File: config.mk
export PLATFORM = ihp-sg13g2
export DESIGN_NAME = tft_pixel_streamer_flat
export DESIGN_NICKNAME = d
export VERILOG_FILES = /design/src/rtl/tft_pkg.sv /design/src/rtl/tft_pixel_streamer_if.sv /design/src/rtl/tft_pixel_fifo.sv /design/src/rtl/tft_pixel_streamer.sv /design/src/flat_wrapper.sv
export SDC_FILE = /design/constraint.sdc
export NUM_CORES = 1
export LEC_CHECK = 0
export BUFFER_PORTS_ARGS = -buffer_cell sg13g2_buf_4
export CAP_MARGIN = 15
export CORE_ASPECT_RATIO = 0.9
export CORE_UTILIZATION = 45
export CTS_CLUSTER_DIAMETER = 100
export DETAILED_ROUTE_END_ITERATION = 7
export PLACE_DENSITY = 0.66
export SLEW_MARGIN = 20
export SYNTH_ARGS = -nofsm -noshare
export SYNTH_HDL_FRONTEND = slang
export SYNTH_SLANG_ARGS = --single-unit
File: constraint.sdc
create_clock -name MasterCLK -period 2.65 [get_ports MasterCLK]
set_clock_uncertainty 0.05 [all_clocks]
set_input_delay 0.6625 -clock MasterCLK [delete_from_list [all_inputs] [get_ports MasterCLK]]
set_output_delay 0.6625 -clock MasterCLK [all_outputs]
set_load 0.02 [all_outputs]
File: src/rtl/tft_pkg.sv
// Shared constants, word formatting helpers and FSM encoding for the TFT pixel streamer.
package tft_pkg;

  localparam int TFT_WORD_W = 17;
  localparam int RS_BIT     = 16;

  localparam logic [7:0] CMD_CASET = 8'h2A;
  localparam logic [7:0] CMD_RASET = 8'h2B;
  localparam logic [7:0] CMD_RAMWR = 8'h2C;

  typedef enum logic [3:0] {
    S_IDLE,
    S_CASET,
    S_CA_X0,
    S_CA_X1,
    S_RASET,
    S_RA_Y0,
    S_RA_Y1,
    S_RAMWR,
    S_PIXELS
  } tft_state_e;

  function automatic logic [TFT_WORD_W-1:0] cmd_word(input logic [7:0] cmd);
    return {1'b0, 8'h00, cmd};
  endfunction

  function automatic logic [TFT_WORD_W-1:0] param_word(input logic [15:0] value);
    return {1'b1, value};
  endfunction

  // Colour-bar palette, left to right.
  function automatic logic [15:0] bar_colour(input logic [2:0] bar);
    logic [15:0] c;
    case (bar)
      3'd0:    c = 16'hFFFF;
      3'd1:    c = 16'hFFE0;
      3'd2:    c = 16'h07FF;
      3'd3:    c = 16'h07E0;
      3'd4:    c = 16'hF81F;
      3'd5:    c = 16'hF800;
      3'd6:    c = 16'h001F;
      default: c = 16'h0000;
    endcase
    return c;
  endfunction

endpackage

File: src/rtl/tft_pixel_streamer_if.sv
// Pixel-in and word-out valid/ready streams of the TFT pixel streamer.
interface tft_pixel_streamer_if;
  import tft_pkg::*;

  logic [15:0]           pix_data;
  logic                  pix_valid;
  logic                  pix_ready;
  logic [TFT_WORD_W-1:0] word_data;
  logic                  word_valid;
  logic                  word_ready;

  // master = the streamer; slave = pixel producer plus SPI stage
  modport master (
    input  pix_data, pix_valid, word_ready,
    output pix_ready, word_data, word_valid
  );

  modport slave (
    output pix_data, pix_valid, word_ready,
    input  pix_ready, word_data, word_valid
  );

endinterface

File: src/rtl/tft_pixel_fifo.sv
// Synchronous FIFO with registered (first-word-not-fall-through) read; depth = 2**AW.
module tft_pixel_fifo #(
  parameter int DW = 16,
  parameter int AW = 4
) (
  input  logic          clk,
  input  logic          srst,
  input  logic          wr_en,
  input  logic [DW-1:0] wr_data,
  input  logic          rd_en,
  output logic [DW-1:0] rd_data,
  output logic          full,
  output logic          empty,
  output logic [AW:0]   level
);

  localparam int DEPTH = 2 ** AW;
  localparam logic [AW:0] FULL_LVL = (AW + 1)'(DEPTH);

  logic [DW-1:0] mem_q [DEPTH];
  logic [AW-1:0] wr_ptr_q;
  logic [AW-1:0] rd_ptr_q;
  logic [AW:0]   level_q;
  logic [DW-1:0] rd_data_q;
  logic          push;
  logic          pop;

  assign full    = (level_q == FULL_LVL);
  assign empty   = (level_q == '0);
  // Full blocks a push even when a pop frees a slot in the same cycle.
  assign push    = wr_en && !full;
  assign pop     = rd_en && !empty;
  assign level   = level_q;
  assign rd_data = rd_data_q;

  always_ff @(posedge clk) begin
    if (push) begin
      mem_q[wr_ptr_q] <= wr_data;
    end
  end

  always_ff @(posedge clk) begin
    if (srst) begin
      wr_ptr_q  <= '0;
      rd_ptr_q  <= '0;
      level_q   <= '0;
      rd_data_q <= '0;
    end else begin
      if (push) begin
        wr_ptr_q <= wr_ptr_q + 1'b1;
      end
      if (pop) begin
        rd_ptr_q  <= rd_ptr_q + 1'b1;
        rd_data_q <= mem_q[rd_ptr_q];
      end
      case ({push, pop})
        2'b10:   level_q <= level_q + 1'b1;
        2'b01:   level_q <= level_q - 1'b1;
        default: level_q <= level_q;
      endcase
    end
  end

endmodule

File: src/rtl/tft_pixel_streamer.sv
// Emits CASET/RASET/RAMWR then WIDTH*HEIGHT RGB565 pixels as 17-bit {RS,data} words.
// Optional TFT_PIXEL_PATTERN_EN adds an internal colour-bar source selected by pattern_en.
module tft_pixel_streamer
  import tft_pkg::*;
#(
  parameter int WIDTH    = 128,
  parameter int HEIGHT   = 160,
  parameter int X_OFFSET = 0,
  parameter int Y_OFFSET = 0,
  parameter int FIFO_AW  = 4
) (
  input  logic                 MasterCLK,
  input  logic                 reset,
  input  logic                 frame_start,
  input  logic                 pattern_en,
  tft_pixel_streamer_if.master bus,
  output logic                 busy,
  output logic                 frame_done,
  output logic [FIFO_AW:0]     fifo_level
);

  localparam int NPIX  = WIDTH * HEIGHT;
  localparam int CNT_W = (NPIX > 1) ? $clog2(NPIX) : 1;
  localparam logic [CNT_W-1:0] LAST_PIX = CNT_W'(NPIX - 1);
  localparam logic [15:0] X_START = 16'(X_OFFSET);
  localparam logic [15:0] X_END   = 16'(X_OFFSET + WIDTH - 1);
  localparam logic [15:0] Y_START = 16'(Y_OFFSET);
  localparam logic [15:0] Y_END   = 16'(Y_OFFSET + HEIGHT - 1);

  tft_state_e            state_q;
  logic                  start_q;
  logic                  frame_done_q;
  logic                  word_valid_q;
  logic                  pix_valid_q;
  logic [TFT_WORD_W-1:0] word_q;
  logic [CNT_W-1:0]      pix_cnt_q;

  logic                  pix_phase;
  logic                  last_pix;
  logic                  xfer;
  logic                  start_accept;
  logic                  use_fifo;
  logic                  src_valid;
  logic [15:0]           src_data;
  logic [15:0]           fifo_rd_data;
  logic                  fifo_full;
  logic                  fifo_empty;
  logic                  fifo_pop;
  logic                  out_valid;
  logic [TFT_WORD_W-1:0] out_data;

  assign pix_phase    = (state_q == S_PIXELS);
  assign last_pix     = (pix_cnt_q == LAST_PIX);
  assign xfer         = out_valid && bus.word_ready;
  // A request landing on the frame_done cycle is dropped along with any while busy.
  assign start_accept = frame_start && (state_q == S_IDLE) && !start_q && !frame_done_q;

  // The first pixel is fetched on the RAMWR transfer so the stream has no bubble.
  assign fifo_pop = use_fifo && !fifo_empty &&
                    (((state_q == S_RAMWR) && xfer) ||
                     (pix_phase && (!pix_valid_q || (xfer && !last_pix))));

`ifdef TFT_PIXEL_PATTERN_EN
  localparam int BAR_W = (WIDTH / 8 > 0) ? WIDTH / 8 : 1;
  localparam int SUB_W = (BAR_W > 1) ? $clog2(BAR_W) : 1;
  localparam int COL_W = (WIDTH > 1) ? $clog2(WIDTH) : 1;
  localparam logic [SUB_W-1:0] SUB_LAST = SUB_W'(BAR_W - 1);
  localparam logic [COL_W-1:0] COL_LAST = COL_W'(WIDTH - 1);

  logic             pat_sel_q;
  logic [COL_W-1:0] col_q;
  logic [SUB_W-1:0] sub_q;
  logic [2:0]       bar_q;

  assign use_fifo  = !pat_sel_q;
  assign src_valid = pat_sel_q ? 1'b1 : pix_valid_q;
  assign src_data  = pat_sel_q ? bar_colour(bar_q) : fifo_rd_data;

  always_ff @(posedge MasterCLK) begin
    if (reset) begin
      pat_sel_q <= 1'b0;
      col_q     <= '0;
      sub_q     <= '0;
      bar_q     <= '0;
    end else if (start_accept) begin
      pat_sel_q <= pattern_en;
      col_q     <= '0;
      sub_q     <= '0;
      bar_q     <= '0;
    end else if (pix_phase && xfer) begin
      if (col_q == COL_LAST) begin
        col_q <= '0;
        sub_q <= '0;
        bar_q <= '0;
      end else begin
        col_q <= col_q + 1'b1;
        if (sub_q == SUB_LAST) begin
          sub_q <= '0;
          if (bar_q != 3'd7) begin
            bar_q <= bar_q + 1'b1;
          end
        end else begin
          sub_q <= sub_q + 1'b1;
        end
      end
    end
  end
`else
  logic unused_pattern_en;

  assign unused_pattern_en = pattern_en;
  assign use_fifo          = 1'b1;
  assign src_valid         = pix_valid_q;
  assign src_data          = fifo_rd_data;
`endif

  assign out_valid = pix_phase ? src_valid : word_valid_q;
  assign out_data  = pix_phase ? {1'b1, src_data} : word_q;

  assign bus.word_valid = out_valid;
  assign bus.word_data  = out_data;
  assign bus.pix_ready  = !fifo_full;
  assign busy           = (state_q != S_IDLE);
  assign frame_done     = frame_done_q;

  tft_pixel_fifo #(
    .DW (16),
    .AW (FIFO_AW)
  ) u_fifo (
    .clk     (MasterCLK),
    .srst    (reset),
    .wr_en   (bus.pix_valid),
    .wr_data (bus.pix_data),
    .rd_en   (fifo_pop),
    .rd_data (fifo_rd_data),
    .full    (fifo_full),
    .empty   (fifo_empty),
    .level   (fifo_level)
  );

  always_ff @(posedge MasterCLK) begin
    if (reset) begin
      state_q      <= S_IDLE;
      start_q      <= 1'b0;
      frame_done_q <= 1'b0;
      word_valid_q <= 1'b0;
      pix_valid_q  <= 1'b0;
      word_q       <= '0;
      pix_cnt_q    <= '0;
    end else begin
      frame_done_q <= 1'b0;
      start_q      <= start_accept;

      if (fifo_pop) begin
        pix_valid_q <= 1'b1;
      end else if (pix_phase && xfer) begin
        pix_valid_q <= 1'b0;
      end

      case (state_q)
        S_IDLE: begin
          if (start_q) begin
            state_q      <= S_CASET;
            word_q       <= cmd_word(CMD_CASET);
            word_valid_q <= 1'b1;
          end
        end
        S_CASET: if (xfer) begin state_q <= S_CA_X0; word_q <= param_word(X_START);   end
        S_CA_X0: if (xfer) begin state_q <= S_CA_X1; word_q <= param_word(X_END);     end
        S_CA_X1: if (xfer) begin state_q <= S_RASET; word_q <= cmd_word(CMD_RASET);   end
        S_RASET: if (xfer) begin state_q <= S_RA_Y0; word_q <= param_word(Y_START);   end
        S_RA_Y0: if (xfer) begin state_q <= S_RA_Y1; word_q <= param_word(Y_END);     end
        S_RA_Y1: if (xfer) begin state_q <= S_RAMWR; word_q <= cmd_word(CMD_RAMWR);   end
        S_RAMWR: begin
          if (xfer) begin
            state_q      <= S_PIXELS;
            word_q       <= '0;
            word_valid_q <= 1'b0;
            pix_cnt_q    <= '0;
          end
        end
        S_PIXELS: begin
          if (xfer) begin
            if (last_pix) begin
              pix_cnt_q    <= '0;
              frame_done_q <= 1'b1;
              state_q      <= S_IDLE;
            end else begin
              pix_cnt_q <= pix_cnt_q + 1'b1;
            end
          end
        end
        default: state_q <= S_IDLE;
      endcase
    end
  end

endmodule

File: src/flat_wrapper.sv
// flat-port wrapper written by rule: the top's interface ports become plain ports
module tft_pixel_streamer_flat import tft_pkg::*;
#(
  parameter int WIDTH    = 128,
  parameter int HEIGHT   = 160,
  parameter int X_OFFSET = 0,
  parameter int Y_OFFSET = 0,
  parameter int FIFO_AW  = 4
)
  (MasterCLK, reset, frame_start, pattern_en, busy, frame_done, fifo_level, bus_pix_data, bus_pix_valid, bus_word_ready, bus_pix_ready, bus_word_data, bus_word_valid);
  tft_pixel_streamer_if bus_i ();
  input  logic MasterCLK;
  input  logic reset;
  input  logic frame_start;
  input  logic pattern_en;
  output logic busy;
  output logic frame_done;
  output logic [FIFO_AW:0] fifo_level;
  input wire logic [$bits(bus_i.pix_data)-1:0] bus_pix_data;
  input wire logic [$bits(bus_i.pix_valid)-1:0] bus_pix_valid;
  input wire logic [$bits(bus_i.word_ready)-1:0] bus_word_ready;
  output wire logic [$bits(bus_i.pix_ready)-1:0] bus_pix_ready;
  output wire logic [$bits(bus_i.word_data)-1:0] bus_word_data;
  output wire logic [$bits(bus_i.word_valid)-1:0] bus_word_valid;
  assign bus_i.pix_data = bus_pix_data;
  assign bus_i.pix_valid = bus_pix_valid;
  assign bus_i.word_ready = bus_word_ready;
  assign bus_pix_ready = bus_i.pix_ready;
  assign bus_word_data = bus_i.word_data;
  assign bus_word_valid = bus_i.word_valid;
  tft_pixel_streamer #(.WIDTH(WIDTH), .HEIGHT(HEIGHT), .X_OFFSET(X_OFFSET), .Y_OFFSET(Y_OFFSET), .FIFO_AW(FIFO_AW)) u_core (.MasterCLK(MasterCLK), .reset(reset), .frame_start(frame_start), .pattern_en(pattern_en), .bus(bus_i), .busy(busy), .frame_done(frame_done), .fifo_level(fifo_level));
endmodule
# == Word-level counts from Yosys, hierarchy flattened ==
# Memory sizes are Yosys's and may differ from the RTL's. A register that Yosys moved wholly into a read port is not among the register bits.
# Index checks and enable logic that the tools add are counted.
# word_totals
mem_bits_ro,0
mem_bits_rw,256
inputBits,22
latch_bits,0
output_inout_bits,26
ff_bits,53
n_memories,1
# mem_list
name,depth,word_bits,read_ports,rd_clocked_by_memory_dff,write_ports,line,source
u_core.u_fifo.mem_q,16,16,1,1,1,tft_pixel_fifo.sv:20,logic [DW-1:0] mem_q [DEPTH];
# classes
n_eq_ne,23
order_cmp,0
mul,0
n_bitwise,2
div_mod_pow,0
muxes,34
add_sub_neg,5
shift,0
reduce_logical,33
# ops
operator,n
$mux 17,8
$pmux 17 s7,1
$mux 15,3
$mux 4,10
$pmux 4 s9,1
$pmux 15 s2,1
$ne 2x1->1 const B,9
$eq 4x3->1 const B,4
$add 15x1->15 const B,1
$eq 15x15->1 const B,1
$logic_and 1x1->1,11
$pmux 5 s2,1
$reduce_and 10->1,1
$add 4x1->4 const B,2
$eq 4x2->1 const B,2
$mux 1,8
$reduce_and 8->1,1
$reduce_bool 2->1,4
$reduce_bool 7->1,1
$logic_not 1->1,6
$reduce_and 3->1,2
$add 5x1->5 const B,1
$eq 5x5->1 const B,1
$logic_not 5->1,1
13 further kinds,16

# == Depth between registers and ports, before layout ==
# Gate-level depths: netlist of the first run.
# logic_depth
ltp_word,11
depth_mapped,11
mapped_depth_nobuf,6

# == Hierarchy ==
# Synthesis of the first run repeated with hierarchy kept, for this count alone.
# unflattened
hier_cells,1089
area_unflattened_um2,27685.8
# by_module_without_submodules
module,area_per_inst_um2,instances,cells_each
tft_pixel_fifo,24129.7,1,859
tft_pixel_streamer,3556.1,1,230

# == Worst setup path before layout of the first run ==
# Ideal clock, no wire load.
# synth_timing
path_type,reg2out
from,reg u_core.state_q[0]
to,out bus_word_data[2]
path_stages_with_launch,8
t_required_ns,1.938
setup_slack_ns,0.796
arrival_time_ns,1.142
cell_sequence,dfrbpq_1 -> buf_2 -> or3_1 -> buf_2 -> nor2_1 -> buf_1 -> buf_1 -> mux2_1
# synth_via
elab_chain_cells,2
# synth_lines
element,line,source
from (decl),tft_pixel_streamer.sv:30,tft_state_e state_q;
from (signal assigned),tft_pixel_streamer.sv:143,state_q <= S_IDLE;
from (signal assigned),tft_pixel_streamer.sv:163,state_q <= S_CASET;
from (signal assigned),tft_pixel_streamer.sv:168,S_CASET: if (xfer) begin state_q <= S_CA_X0; word_q <= param_word(X_START); end
$eq 4x4->1,tft_pixel_streamer.sv:52,assign pix_phase = (state_q == S_PIXELS);
$mux 17,tft_pixel_streamer.sv:118,"assign out_data = pix_phase ? {1'b1, src_data} : word_q;"
to (decl),flat_wrapper.sv:23,output wire logic [$bits(bus_i.word_data)-1:0] bus_word_data;
# No other way between the ends.

# == Worst setup path after layout of the first run ==
# layout_timing
from,reg u_core.state_q[2]
to,out bus_word_data[15]
# The elaborated chain is that of the path after synthesis.

==> results of run 1 <==
worst reg2reg max path: stages (launching register included):
cell	delay, ns
dfrbpq_1	0.22
nand4_1	0.18
nor2_2	0.14
nand3_1	0.22
a221oi_1	0.44
buf_2	0.24
buf_1	0.20
nand2_2	0.09
a21oi_2	0.07
power by group:
group          internal, µW  switching, µW
Combinational           383            272
Sequential             7040            141
Clock                  2460           1360
Total                  9890           1780
logic make-up after synthesis:
family / after synthesis / synth area share
AOI/OAI and AO/OA: 50 / 0.0193
xor gates and xnor gates: 21 / 0.0112
buffers and inverters: 127 / 0.0395
DFF: 317 / 0.571
muxes: 355 / 0.295
other: 1 / 0.000267
and+or+nand+nor: 196 / 0.0636
routing by layer:
layer	routed length (µm)	global-route usage	vias to the layer above
Metal1	-	-	4694
Metal2	23300	0.172	3894
Metal3	20500	0.126	50
Metal4	486	0	0
Metal5	0	0	-
state kept, by name (all words and copies together), names as in the netlist:
name / cells
u_core.u_fifo.mem_q: 256
u_core.u_fifo.rd_data: 16
u_core.pix_cnt_q: 15
u_core.word_q: 9
u_core.u_fifo.level: 5
u_core.state_q: 4
u_core.u_fifo.rd_ptr_q: 4
u_core.u_fifo.wr_ptr_q: 4
u_core.frame_done: 1
u_core.pix_valid_q: 1
u_core.start_q: 1
u_core.word_valid_q: 1
layout make-up:
type | count | area [µm²]
Clock buffer | 50 | 2050
Fill cell | 3055 | 27400
Inverter | 14 | 76.2
Multi-Input combinational cell | 622 | 10600
Sequential cell | 317 | 15500
Tie cell | 317 | 2300
Timing Repair Buffer | 173 | 1680
cells in the final DEF (no fill, tap or decap), types with 2 or more instances in the layout:
cell type	Yosys	final
dfrbpq_1	317	317
tiehi	1	317
mux2_1	275	275
buf_1	64	104
mux4_1	80	80
buf_4	6	49
nor2_1	45	45
buf_16	0	40
nand2_1	32	32
a21oi_1	24	24
nand2b_1	23	23
nand3_1	18	18
and2_1	18	18
buf_2	39	18
nor3_1	15	15
xor2_1	15	15
inv_1	14	14
o21ai_1	12	12
buf_8	4	12
nand4_1	11	11
a21oi_2	10	10
nor2b_1	9	9
nand2_2	9	9
xnor2_1	6	6
or3_1	5	5
a221oi_1	3	3
or2_1	2	2
nor4_1	2	2
nor2_2	2	2
stage by stage:
stage          total power (µW)  std cells  worst slack (ns)  hold WS, ns  instance area [µm²]
3_5_place_dp               7890       1443             0.501        0.205                30200
5_1_grt                   12000       1493             0.152        0.232                32200
4_1_cts                   11700       1493             0.293        0.216                32200
3_3_place_gp               7870       1443             0.523        0.201                30200
2_1_floorplan              7700       1383             0.796        0.222                29500
6_report                  11700       1493             0.330        0.213                32200
worst min path at each step:
stage | end | cells after the start | from | slack (ns)
global placement | u_core.start_q | 1 | u_core.frame_done | 0.20
global route | u_core.start_q | 1 | u_core.frame_done | 0.23
floorplan | u_core.word_q[16] | 2 | u_core.word_q[16] | 0.22
finish | u_core.start_q | 1 | u_core.frame_done | 0.21
detailed placement | u_core.start_q | 1 | u_core.frame_done | 0.21
CTS | u_core.start_q | 1 | u_core.frame_done | 0.22
==> impl_summary.txt, run 1 <==
----------------------------------------------------
[Worst setup path]
  Worst setup EP type ... primary output
  Kind of critical path ... reg -> out
  Largest stage delay, worst path ... ~0.27 ns
  Maximum fanout along the worst path ... 8
  Cell type of the slowest stage on the worst timing path ... nor2_1
  Startpoint of the lowest-slack register-to-register path ... u_core.pix_cnt_q[1]
  Worst endpoint required time ... slightly below 2 ns
  Critical path cell sequence ... or3_1 -> nor2_1 -> buf_2 -> buf_1 -> and2_1 -> buf_4
  Reg-to-reg slack, setup ... 0.67 ns
  Arrival time at the worst endpoint ... about 1.6 ns
  Bufs and invs on worst path ... 3
  Critical R2R Capture ... u_core.u_fifo.rd_data[6]
  Critical path startpoint category ... register
  Kind of cell with the highest combined delay on the critical path ... simple AND/OR/NAND/NOR gates
  Critical Path End ... bus_word_data[15]
  Launching element of the worst setup path ... u_core.state_q[2]
  Depth of the worst register-to-register path ... 8
  Critical Path Stages ... 6

[Global route]
  Global Route Usage Sum ... 0.0736
  Global-route wire length before repair ... ~68000 µm
  Initial antenna violation count ... 0
  Number of global-route vias before repair ... approximately 9500
  Total global routing overflow ... 0
  Maximum number of pins on one net before global-route repair ... 9

[Place]
  IO buf count ... 46
  Weighted congestion at the end of routability-driven global placement ... 0.450
  Half-perimeter wire length after placement ... ~33000 µm

[Drt]
  DR pass1 iterations ... 4
  First DRT Iteration DRCs ... about 370
  Number of antenna-violating nets in the routed design ... 0
  WL per Instance ... between 20 and 30 µm
  Drc violations ... 0
  Total via count in the routed design ... 8638
  Wire length after detailed routing ... around 44000 µm
  Number of vias per cell ... a little under 6

[Yosys]
  Top cells by count, synth ... dfrbpq_1 (317), mux2_1 (275), mux4_1 (80)
  Top cell type's share of synthesized area ... 0.571
  Sequential-to-total area share from yosys stat ... 0.571
  Number of warnings reported in the yosys synthesis log ... 1
  Most instantiated library cell after synthesis ... dfrbpq_1
  Flip-flop cell with the highest count after synthesis ... dfrbpq_1
  Distinct cell type count of the synthesized netlist ... 34
  Synth Instances ... ~1100
  Netlist Area Pre-Place ... between 20000 and 30000 µm²
  #FFs+latches synth ... approximately 320
  Ranking of synthesized cells by area ... dfrbpq_1 (57%), mux2_1 (18%), mux4_1 (11%), buf_1 (1.7%), buf_2 (1.3%)
  Post-synthesis average cell area ... around 26 µm²
  Largest area contributor in the synthesized netlist ... dfrbpq_1

[Timing]
  Final Hold Violating Endpoints ... 0
  Peak Freq ... 431 MHz
  Number of max-fanout violations in the final report ... 0
  Period utilisation layout ... 0.875
  Worst rel slew slack ... 0.818
  Slew @ Worst Pin ... around 0.46 ns
  Count of endpoints failing setup in the final report ... 0
  Final sum of negative setup slack ... 0 ns
  Minimum clock period after layout ... approximately 2.3 ns
  Setup repair after global routing missed its margin ... no
  Max Transition Viols Final ... 0

[Power]
  Power per standard cell area ... between 300 and 400 nW/µm²
  Worst VDD drop ... roughly 5300 µV
  Total leakage power ... 1.92 µW

[Clock tree]
  Number of gates resized after CTS ... 0
  Master cell of the clock root buffer ... buf_8
  Source-to-sink clock delay at the later pin of the worst-skew pair ... slightly above 0.3 ns
  Total clock buffers created by CTS ... slightly below 50
  Post-CTS setup buffer count ... 0
  Clock tree from TritonCTS ... built
  Clock-pin slew reported for the worst setup and hold paths after clock tree synthesis ... 0.03 ns
  Cts-stage hold buffer count ... 0
  # clock sinks ... between 300 and 400
  Longest Clk Path Bufs ... 3
  Number of levels in the clock H-tree ... 3

[Floorplanning]
  N_taps ... 0
  Effective utilization at floorplan ... 0.456
  Die height ... approximately 270 µm
  Number of standard-cell rows in the floorplan ... 61
  Die footprint ... 78900 µm²
  Standard cell core area ... between 50000 and 60000 µm²
  Horiz. Die Dim ... between 200 and 300 µm
  Boundary Pins ... 48

[Hold path]
  Classification of the worst-slack hold path ... reg -> reg

[Final layout]
  Final-stage net count ... about 1500
  Fraction of final layout cells sized beyond drive strength 1 ... 0.0944
  Final design utilization ... 0.540
  Area growth syn-to-layout ... 18.4%
  Antenna fix cells ... 0

[Job]
  Count of max-cap constraint violations ... 0

[Outcome]
  Status ... complete, no violations

----------------------------------------------------
(Power assumes the default switching activity.)
==> run 2: changes to the inputs <==
REMOVE_ABC_BUFFERS = 1   (was not set)
==> run 2 against run 1 <==
Cell area about the same. Sequential share of layout area about the same. Final cell count grew 0.20%. Via count increased by 0.17%. Utilization about the same. Critical path depth down 1. Clock power is essentially flat. Flip-flop and latch count unchanged. Worst setup slack lost 0.033 ns. First-iteration DRC count decreased by 10%. Critical endpoint is now bus_word_data[0]. Largest cell class unchanged. Highest routed layer unchanged.
==> impl_summary.txt, run 2 (same netlist as run 1, synthesis figures left out) <==
----------------------------------------------------
[Timing]
  Count of endpoints failing setup in the final report ... 0 (unchanged)
  Max Transition Viols Final ... 0 (unchanged)
  Peak Freq ... 425 MHz (-1.4%)
  Slew @ Worst Pin ... 0.554 ns (+0.0979 ns)
  Final sum of negative setup slack ... 0 ns (unchanged)
  Setup repair after global routing missed its margin ... no
  Worst rel slew slack ... 0.779 (-0.0391)
  Minimum clock period after layout ... 2.35 ns (+0.0333 ns)
  Number of max-fanout violations in the final report ... 0 (unchanged)
  Period utilisation layout ... 0.888 (+0.0126)
  Worst hold margin ... 0.222 ns (+0.00801 ns)
  Final Hold Violating Endpoints ... 0 (unchanged)

[Global route]
  Number of global-route vias before repair ... 9780 (+3.3%)
  Initial antenna violation count ... 0 (unchanged)
  Maximum number of pins on one net before global-route repair ... 9 (unchanged)
  Total global routing overflow ... 0 (unchanged)
  Global-route wire length before repair ... 71400 µm (+5.1%)
  Global Route Usage Sum ... 0.0776 (+0.00405)

[Job]
  Count of max-cap constraint violations ... 0 (unchanged)

[Drt]
  Drc violations ... 0 (unchanged)
  Routed wire length on Metal4 ... 558 µm (+15%)
  Number of vias per cell ... 5.78 (about the same)
  WL per Instance ... 31.1 µm (+4.7%)
  Number of antenna-violating nets in the routed design ... 0 (unchanged)
  Routed length on Metal3 ... 21600 µm (+5.3%)
  Wire length on Metal2 ... 24300 µm (+4.4%)
  First DRT Iteration DRCs ... 330 (-10%)
  Total via count in the routed design ... 8653 (+0.17%)
  DR pass1 iterations ... 4 (unchanged)
  Wire length after detailed routing ... 46500 µm (+4.9%)

[Floorplanning]
  Effective utilization at floorplan ... 0.456 (unchanged)
  Die height ... 268 µm (unchanged)
  Standard cell core area ... 59700 µm² (unchanged)
  N_taps ... 0 (unchanged)
  Die footprint ... 78900 µm² (unchanged)
  Horiz. Die Dim ... 294 µm (unchanged)
  Boundary Pins ... 48 (unchanged)
  Number of standard-cell rows in the floorplan ... 61 (unchanged)

[Clock tree]
  Source-to-sink clock delay at the later pin of the worst-skew pair ... 0.31 ns (about the same)
  Number of gates resized after CTS ... 0 (unchanged)
  Longest Clk Path Bufs ... 3 (unchanged)
  Post-CTS setup buffer count ... 0 (unchanged)
  Master cell of the clock root buffer ... buf_8
  Cts-stage hold buffer count ... 0 (unchanged)
  # clock sinks ... 317 (unchanged)
  Total clock buffers created by CTS ... 49 (unchanged)
  Clock-pin slew reported for the worst setup and hold paths after clock tree synthesis ... 0.02 ns (about the same)
  Clock tree from TritonCTS ... built
  Number of levels in the clock H-tree ... 3 (unchanged)

[Worst setup path]
  Arrival time at the worst endpoint ... 1.64 ns (+0.03 ns)
  Critical path cell sequence ... or3_1 -> nor2_1 -> buf_2 -> mux2_1 -> buf_4
  Launching element of the worst setup path ... u_core.state_q[2]
  Kind of cell with the highest combined delay on the critical path ... simple AND/OR/NAND/NOR gates
  Maximum fanout along the worst path ... 8 (unchanged)
  Largest stage delay, worst path ... 0.26 ns (about the same)
  Kind of critical path ... reg -> out
  Cell type of the slowest stage on the worst timing path ... or3_1
  Startpoint of the lowest-slack register-to-register path ... u_core.pix_cnt_q[1]
  Bufs and invs on worst path ... 2 (-1)
  Critical path startpoint category ... register
  Worst endpoint required time ... 1.94 ns (about the same)
  Worst setup EP type ... primary output

[Outcome]
  Status ... complete, no violations

[Final layout]
  Final-stage net count ... 1519 (+0.20%)
  Max reg flops ... 256 (unchanged)
  Final cell count without fillers ... 1496 (+0.20%)
  Fill cell count ... 3021 (-1.1%)
  Fraction of final layout cells sized beyond drive strength 1 ... 0.0936 (-0.000858)
  Area growth syn-to-layout ... 18.5% (about the same)
  Biggest register ... u_core.u_fifo.mem_q
  Commonest cells after routing, fill and taps aside ... dfrbpq_1 (317), tiehi (317), mux2_1 (275)
  Area of all placed cells without fillers ... 32200 µm² (about the same)
  Antenna fix cells ... 0 (unchanged)

[Place]
  IO buf count ... 46 (unchanged)
  Half-perimeter wire length after placement ... 34300 µm (+3.8%)
  Cell count after placement ... 1446 (+0.21%)
  Weighted congestion at the end of routability-driven global placement ... 0.457 (+1.5%)
  Placed inst area ... 30200 µm² (about the same)

[Power]
  Worst VDD drop ... 5030 µV (-5.8%)
  Power per standard cell area ... 361 nW/µm² (-0.14%)
  Total leakage power ... 1.93 µW (+0.33%)

[Hold path]
  Classification of the worst-slack hold path ... reg -> reg
  Source of the worst hold timing path ... u_core.frame_done

----------------------------------------------------
[run 2: cell count changes in the layout (fill, tap and decap cells not counted)]
cell	delta
buf_4	+2
buf_1	+4
buf_8	-2
buf_2	-1
[run 2: metrics by stage]
stage	power, µW	setup WS, ns	util
6_report	11700	0.297	0.540
5_1_grt	12000	0.155	0.540
4_1_cts	11700	0.240	0.540
3_5_place_dp	7880	0.506	0.506
3_3_place_gp	7860	0.556	0.506
2_1_floorplan	7650	-0.383	-
[run 2: worst register-to-register path, stage delays in order, from the launching register on]
cell,delay [ns]
dfrbpq_1,0.22
nand4_1,0.18
nor2_2,0.15
nand3_1,0.21
a221oi_1,0.19
buf_1,0.19
buf_1,0.17
buf_1,0.19
nand2_1,0.09
a21oi_1,0.08
[run 2: per-layer routing]
metal | vias up | global-route usage | part of all wire
Metal1 | 4701 | - | -
Metal2 | 3901 | 0.178 | 0.52
Metal3 | 51 | 0.134 | 0.47
Metal4 | 0 | 0.00208 | 0.012
Metal5 | - | 0 | 0
[run 2: cell type report]
type                            count  area (µm²)  area share
Sequential cell                   317       15500       0.482
Clock buffer                       50        2050      0.0636
Multi-Input combinational cell    622       10600       0.329
Timing Repair Buffer              176        1680      0.0521
Tie cell                          317        2300      0.0714
Inverter                           14        76.2     0.00236
[run 2: report_power, final]
group          switching [µW]  internal, µW
Combinational             264           380
Sequential                144          7040
Clock                    1360          2460
Total                    1760          9880
[run 2: final timing paths]
| check | end | slack (ns) | depth (start not counted) |
|---|---|---|---|
| worst max-delay path | bus_word_data[0] | 0.30 | 5 |
| worst min-delay path | u_core.start_q | 0.22 | 1 |
| worst max register to register | u_core.u_fifo.rd_data[2] | 0.79 | 9 |
| worst min register to register | u_core.start_q | 0.22 | 1 |
==> run 3: changes to the inputs <==
ABC_AREA = 1   (was not set)
==> run 3 against run 2 <==
Critical path depth unchanged. Worst hold slack worse by 0.017 ns. Worst setup slack improved by 0.12 ns. Via count up 42%. Non-clock buffer count up 51. Sequential share of layout area fell by 0.089 points. Cell area increased by 0.19%. Clock power barely moved.
==> impl_summary.txt, run 3 <==
----------------------------------------------------
[Place]
  Weighted congestion at the end of routability-driven global placement ... 0.460 (+0.74%)
  Placed inst area ... 30200 µm² (+0.20%)
  IO buf count ... 46 (unchanged)
  Half-perimeter wire length after placement ... 40400 µm (+18%)
  Post-Place Setup Slack ... 0.324 ns (-0.183 ns)

[Final layout]
  Area taken by multi-input logic gates ... 9860 µm² (-7.0%)
  Biggest register ... u_core.u_fifo.mem_q
  Area growth syn-to-layout ... 20.3%
  Commonest cells after routing, fill and taps aside ... nand2_1 (325), dfrbpq_1 (317), tiehi (317)
  Antenna fix cells ... 0 (unchanged)
  Area taken by flip-flops and latches ... 15500 µm² (unchanged)
  Final-stage net count ... 2131 (+40%)
  Area of all placed cells without fillers ... 32300 µm² (+0.19%)
  Fraction of final layout cells sized beyond drive strength 1 ... 0.0636 (-0.0300)
  Leading cell type in the layout, fill and taps excluded ... nand2_1
  Max reg flops ... 256 (unchanged)
  Fill cell count ... 3220 (+6.6%)

[Timing]
  Worst hold margin ... 0.204 ns (-0.0174 ns)
  Count of endpoints failing setup in the final report ... 0 (unchanged)
  Number of max-fanout violations in the final report ... 0 (unchanged)
  Minimum clock period after layout ... 2.23 ns (-0.120 ns)
  Setup repair after global routing missed its margin ... no
  Final Hold Violating Endpoints ... 0 (unchanged)
  Max Transition Viols Final ... 0 (unchanged)
  Setup slack after layout ... 0.417 ns (+0.120 ns)
  Slew @ Worst Pin ... 0.488 ns (-0.0657 ns)
  Worst rel slew slack ... 0.805 (+0.0262)
  Period utilisation layout ... 0.843 (-0.0453)
  Final sum of negative setup slack ... 0 ns (unchanged)
  Peak Freq ... 448 MHz (+5.4%)

[Drt]
  Number of antenna-violating nets in the routed design ... 0 (unchanged)
  Wire length after detailed routing ... 54100 µm (+16%)
  First DRT Iteration DRCs ... 588 (+78%)
  Number of vias per cell ... 5.83 (+0.80%)
  WL per Instance ... 25.6 µm (-17%)
  DR pass1 iterations ... 5 (+1)
  Total via count in the routed design ... 12300 (+42%)
  Drc violations ... 0 (unchanged)

[Power]
  Portion of total power attributed to the clock network ... 0.322 (-0.006)
  Switching power as a share of total power ... 0.176 (+0.0242)
  Combinational group share of total power ... 0.079 (+0.024)
  Power consumption ... 11900 µW (+2.3%)
  Worst VDD drop ... 6880 µV (+37%)
  Switch Pwr ... 2090 µW (+19%)
  Total leakage power ... 1.78 µW (-7.6%)
  Fraction of power consumed by sequential logic ... 0.599 (-0.018)
  Int Power ... 9820 µW (-0.65%)
  Power per standard cell area ... 369 nW/µm² (+2.1%)

[Worst setup path]
  Worst endpoint required time ... 1.94 ns (about the same)
  Arrival time at the worst endpoint ... 1.52 ns (-0.12 ns)
  Kind of critical path ... reg -> out
  Maximum fanout along the worst path ... 8 (unchanged)
  Worst setup EP type ... primary output
  Critical path startpoint category ... register
  Depth of the worst register-to-register path ... 14 (+5)

[Floorplanning]
  Effective utilization at floorplan ... 0.461 (+0.00471)
  N_taps ... 0 (unchanged)
  Boundary Pins ... 48 (unchanged)
  Number of standard-cell rows in the floorplan ... 60 (-1.6%)
  Horiz. Die Dim ... 292 µm (-0.60%)
  Die footprint ... 78000 µm² (-1.2%)
  Standard cell core area ... 58200 µm² (-2.4%)
  Die height ... 267 µm (-0.59%)

[Clock tree]
  Clock tree from TritonCTS ... built
  Cts-stage hold buffer count ... 0 (unchanged)
  Number of gates resized after CTS ... 0 (unchanged)
  Clock-pin slew reported for the worst setup and hold paths after clock tree synthesis ... 0.03 ns (about the same)
  Longest Clk Path Bufs ... 3 (unchanged)
  # clock sinks ... 317 (unchanged)
  Source-to-sink clock delay at the later pin of the worst-skew pair ... 0.31 ns (about the same)
  Total clock buffers created by CTS ... 49 (unchanged)
  Number of levels in the clock H-tree ... 3 (unchanged)
  Post-CTS setup buffer count ... 0 (unchanged)
  Master cell of the clock root buffer ... buf_8

[Global route]
  Initial antenna violation count ... 0 (unchanged)
  Total global routing overflow ... 0 (unchanged)
  Maximum number of pins on one net before global-route repair ... 9 (unchanged)
  Number of global-route vias before repair ... 12300 (+26%)
  Global-route wire length before repair ... 83900 µm (+17%)
  Global Route Usage Sum ... 0.0900 (+0.0124)

[Hold path]
  Hold-critical path depth ... 1 (unchanged)
  Classification of the worst-slack hold path ... reg -> reg

[Yosys]
  Distinct cell type count of the synthesized netlist ... 30 (-12%)
  Sequential-to-total area share from yosys stat ... 0.579 (+0.00789)
  Number of warnings reported in the yosys synthesis log ... 1 (unchanged)
  Synth Instances ... 1640 (+54%)
  Flip-flop cell with the highest count after synthesis ... dfrbpq_1
  Netlist Area Pre-Place ... 26800 µm² (-1.4%)
  Ranking of synthesized cells by area ... dfrbpq_1 (58%), o21ai_1 (10%), nand2_1 (8.8%), a21oi_1 (3.7%), buf_1 (3.2%)
  Largest area contributor in the synthesized netlist ... dfrbpq_1
  Top cells by count, synth ... nand2_1 (325), dfrbpq_1 (317), o21ai_1 (310)
  Top cell type's share of synthesized area ... 0.579 (+0.00789)
  #FFs+latches synth ... 317 (unchanged)
  Most instantiated library cell after synthesis ... nand2_1
  Post-synthesis average cell area ... 16.4 µm² (-36%)

[Job]
  Count of max-cap constraint violations ... 0 (unchanged)

[Outcome]
  Status ... complete, no violations

----------------------------------------------------
==> run 3: cell count changes after synthesis, moves of 42 or more <==
cell and change:
a21oi_1 +85, buf_1 +54, inv_1 +77, mux2_1 -256, mux4_1 -80, nand2_1 +293
nand3_1 +42, o21ai_1 +298
==> run 3: path summary, 6_finish.rpt <==
check                     from                     end  slack [ns]
max reg2reg  u_core.state_q[0]  u_core.u_fifo.level[4]        0.48
max          u_core.state_q[0]        bus_word_data[4]        0.42
min             u_core.start_q          u_core.start_q        0.20
min reg2reg     u_core.start_q          u_core.start_q        0.20
==> run 3: layer usage <==
layer / up-vias / wire (µm) / share of wire / track usage
Metal5: - / 49 / 0.00091 / 0
Metal4: 11 / 1530 / 0.028 / 0.000972
Metal2: 5591 / 27800 / 0.51 / 0.213
Metal1: 6424 / - / - / -
Metal3: 265 / 24700 / 0.46 / 0.151
==> run 3: cells by family after synthesis <==
family | synth area share
mux | 0.0128
compound gates | 0.177
simple gates | 0.174
buf+inv | 0.0540
flops | 0.579
xor+xnor | 0.00324
other cells | 0.000270
==> run 3: final cells by class <==
cell class,instances,share of cell area
flip-flops and latches,317,0.481
multi-input cells,1106,0.305
tie cells,317,0.0712
repair buffers,227,0.0639
clock buffers,50,0.0635
inverters,91,0.0153
==> run 3: stage by stage <==
step                      utilization  instances
final                           0.554       2108
after global routing            0.554       2108
after CTS                       0.554       2108
after detailed placement        0.519       2058
after global placement          0.519       2058
after floorplan                     -       1831
==> run 3: worst max-delay path, stage by stage (launching register included) <==
cell      delay [ns]
dfrbpq_1        0.23
nor2_2          0.16
nand2_2         0.20
buf_1           0.26
mux2_1          0.23
buf_4           0.13
==> run 3: power by group through the flow <==
stage	clock network, µW	registers [µW]	logic, µW
after floorplan	0	7140	631
after detailed placement	0	7190	926
after global routing	4050	7170	1060
after global placement	0	7180	905
after CTS	3870	7140	931
final	3840	7140	936
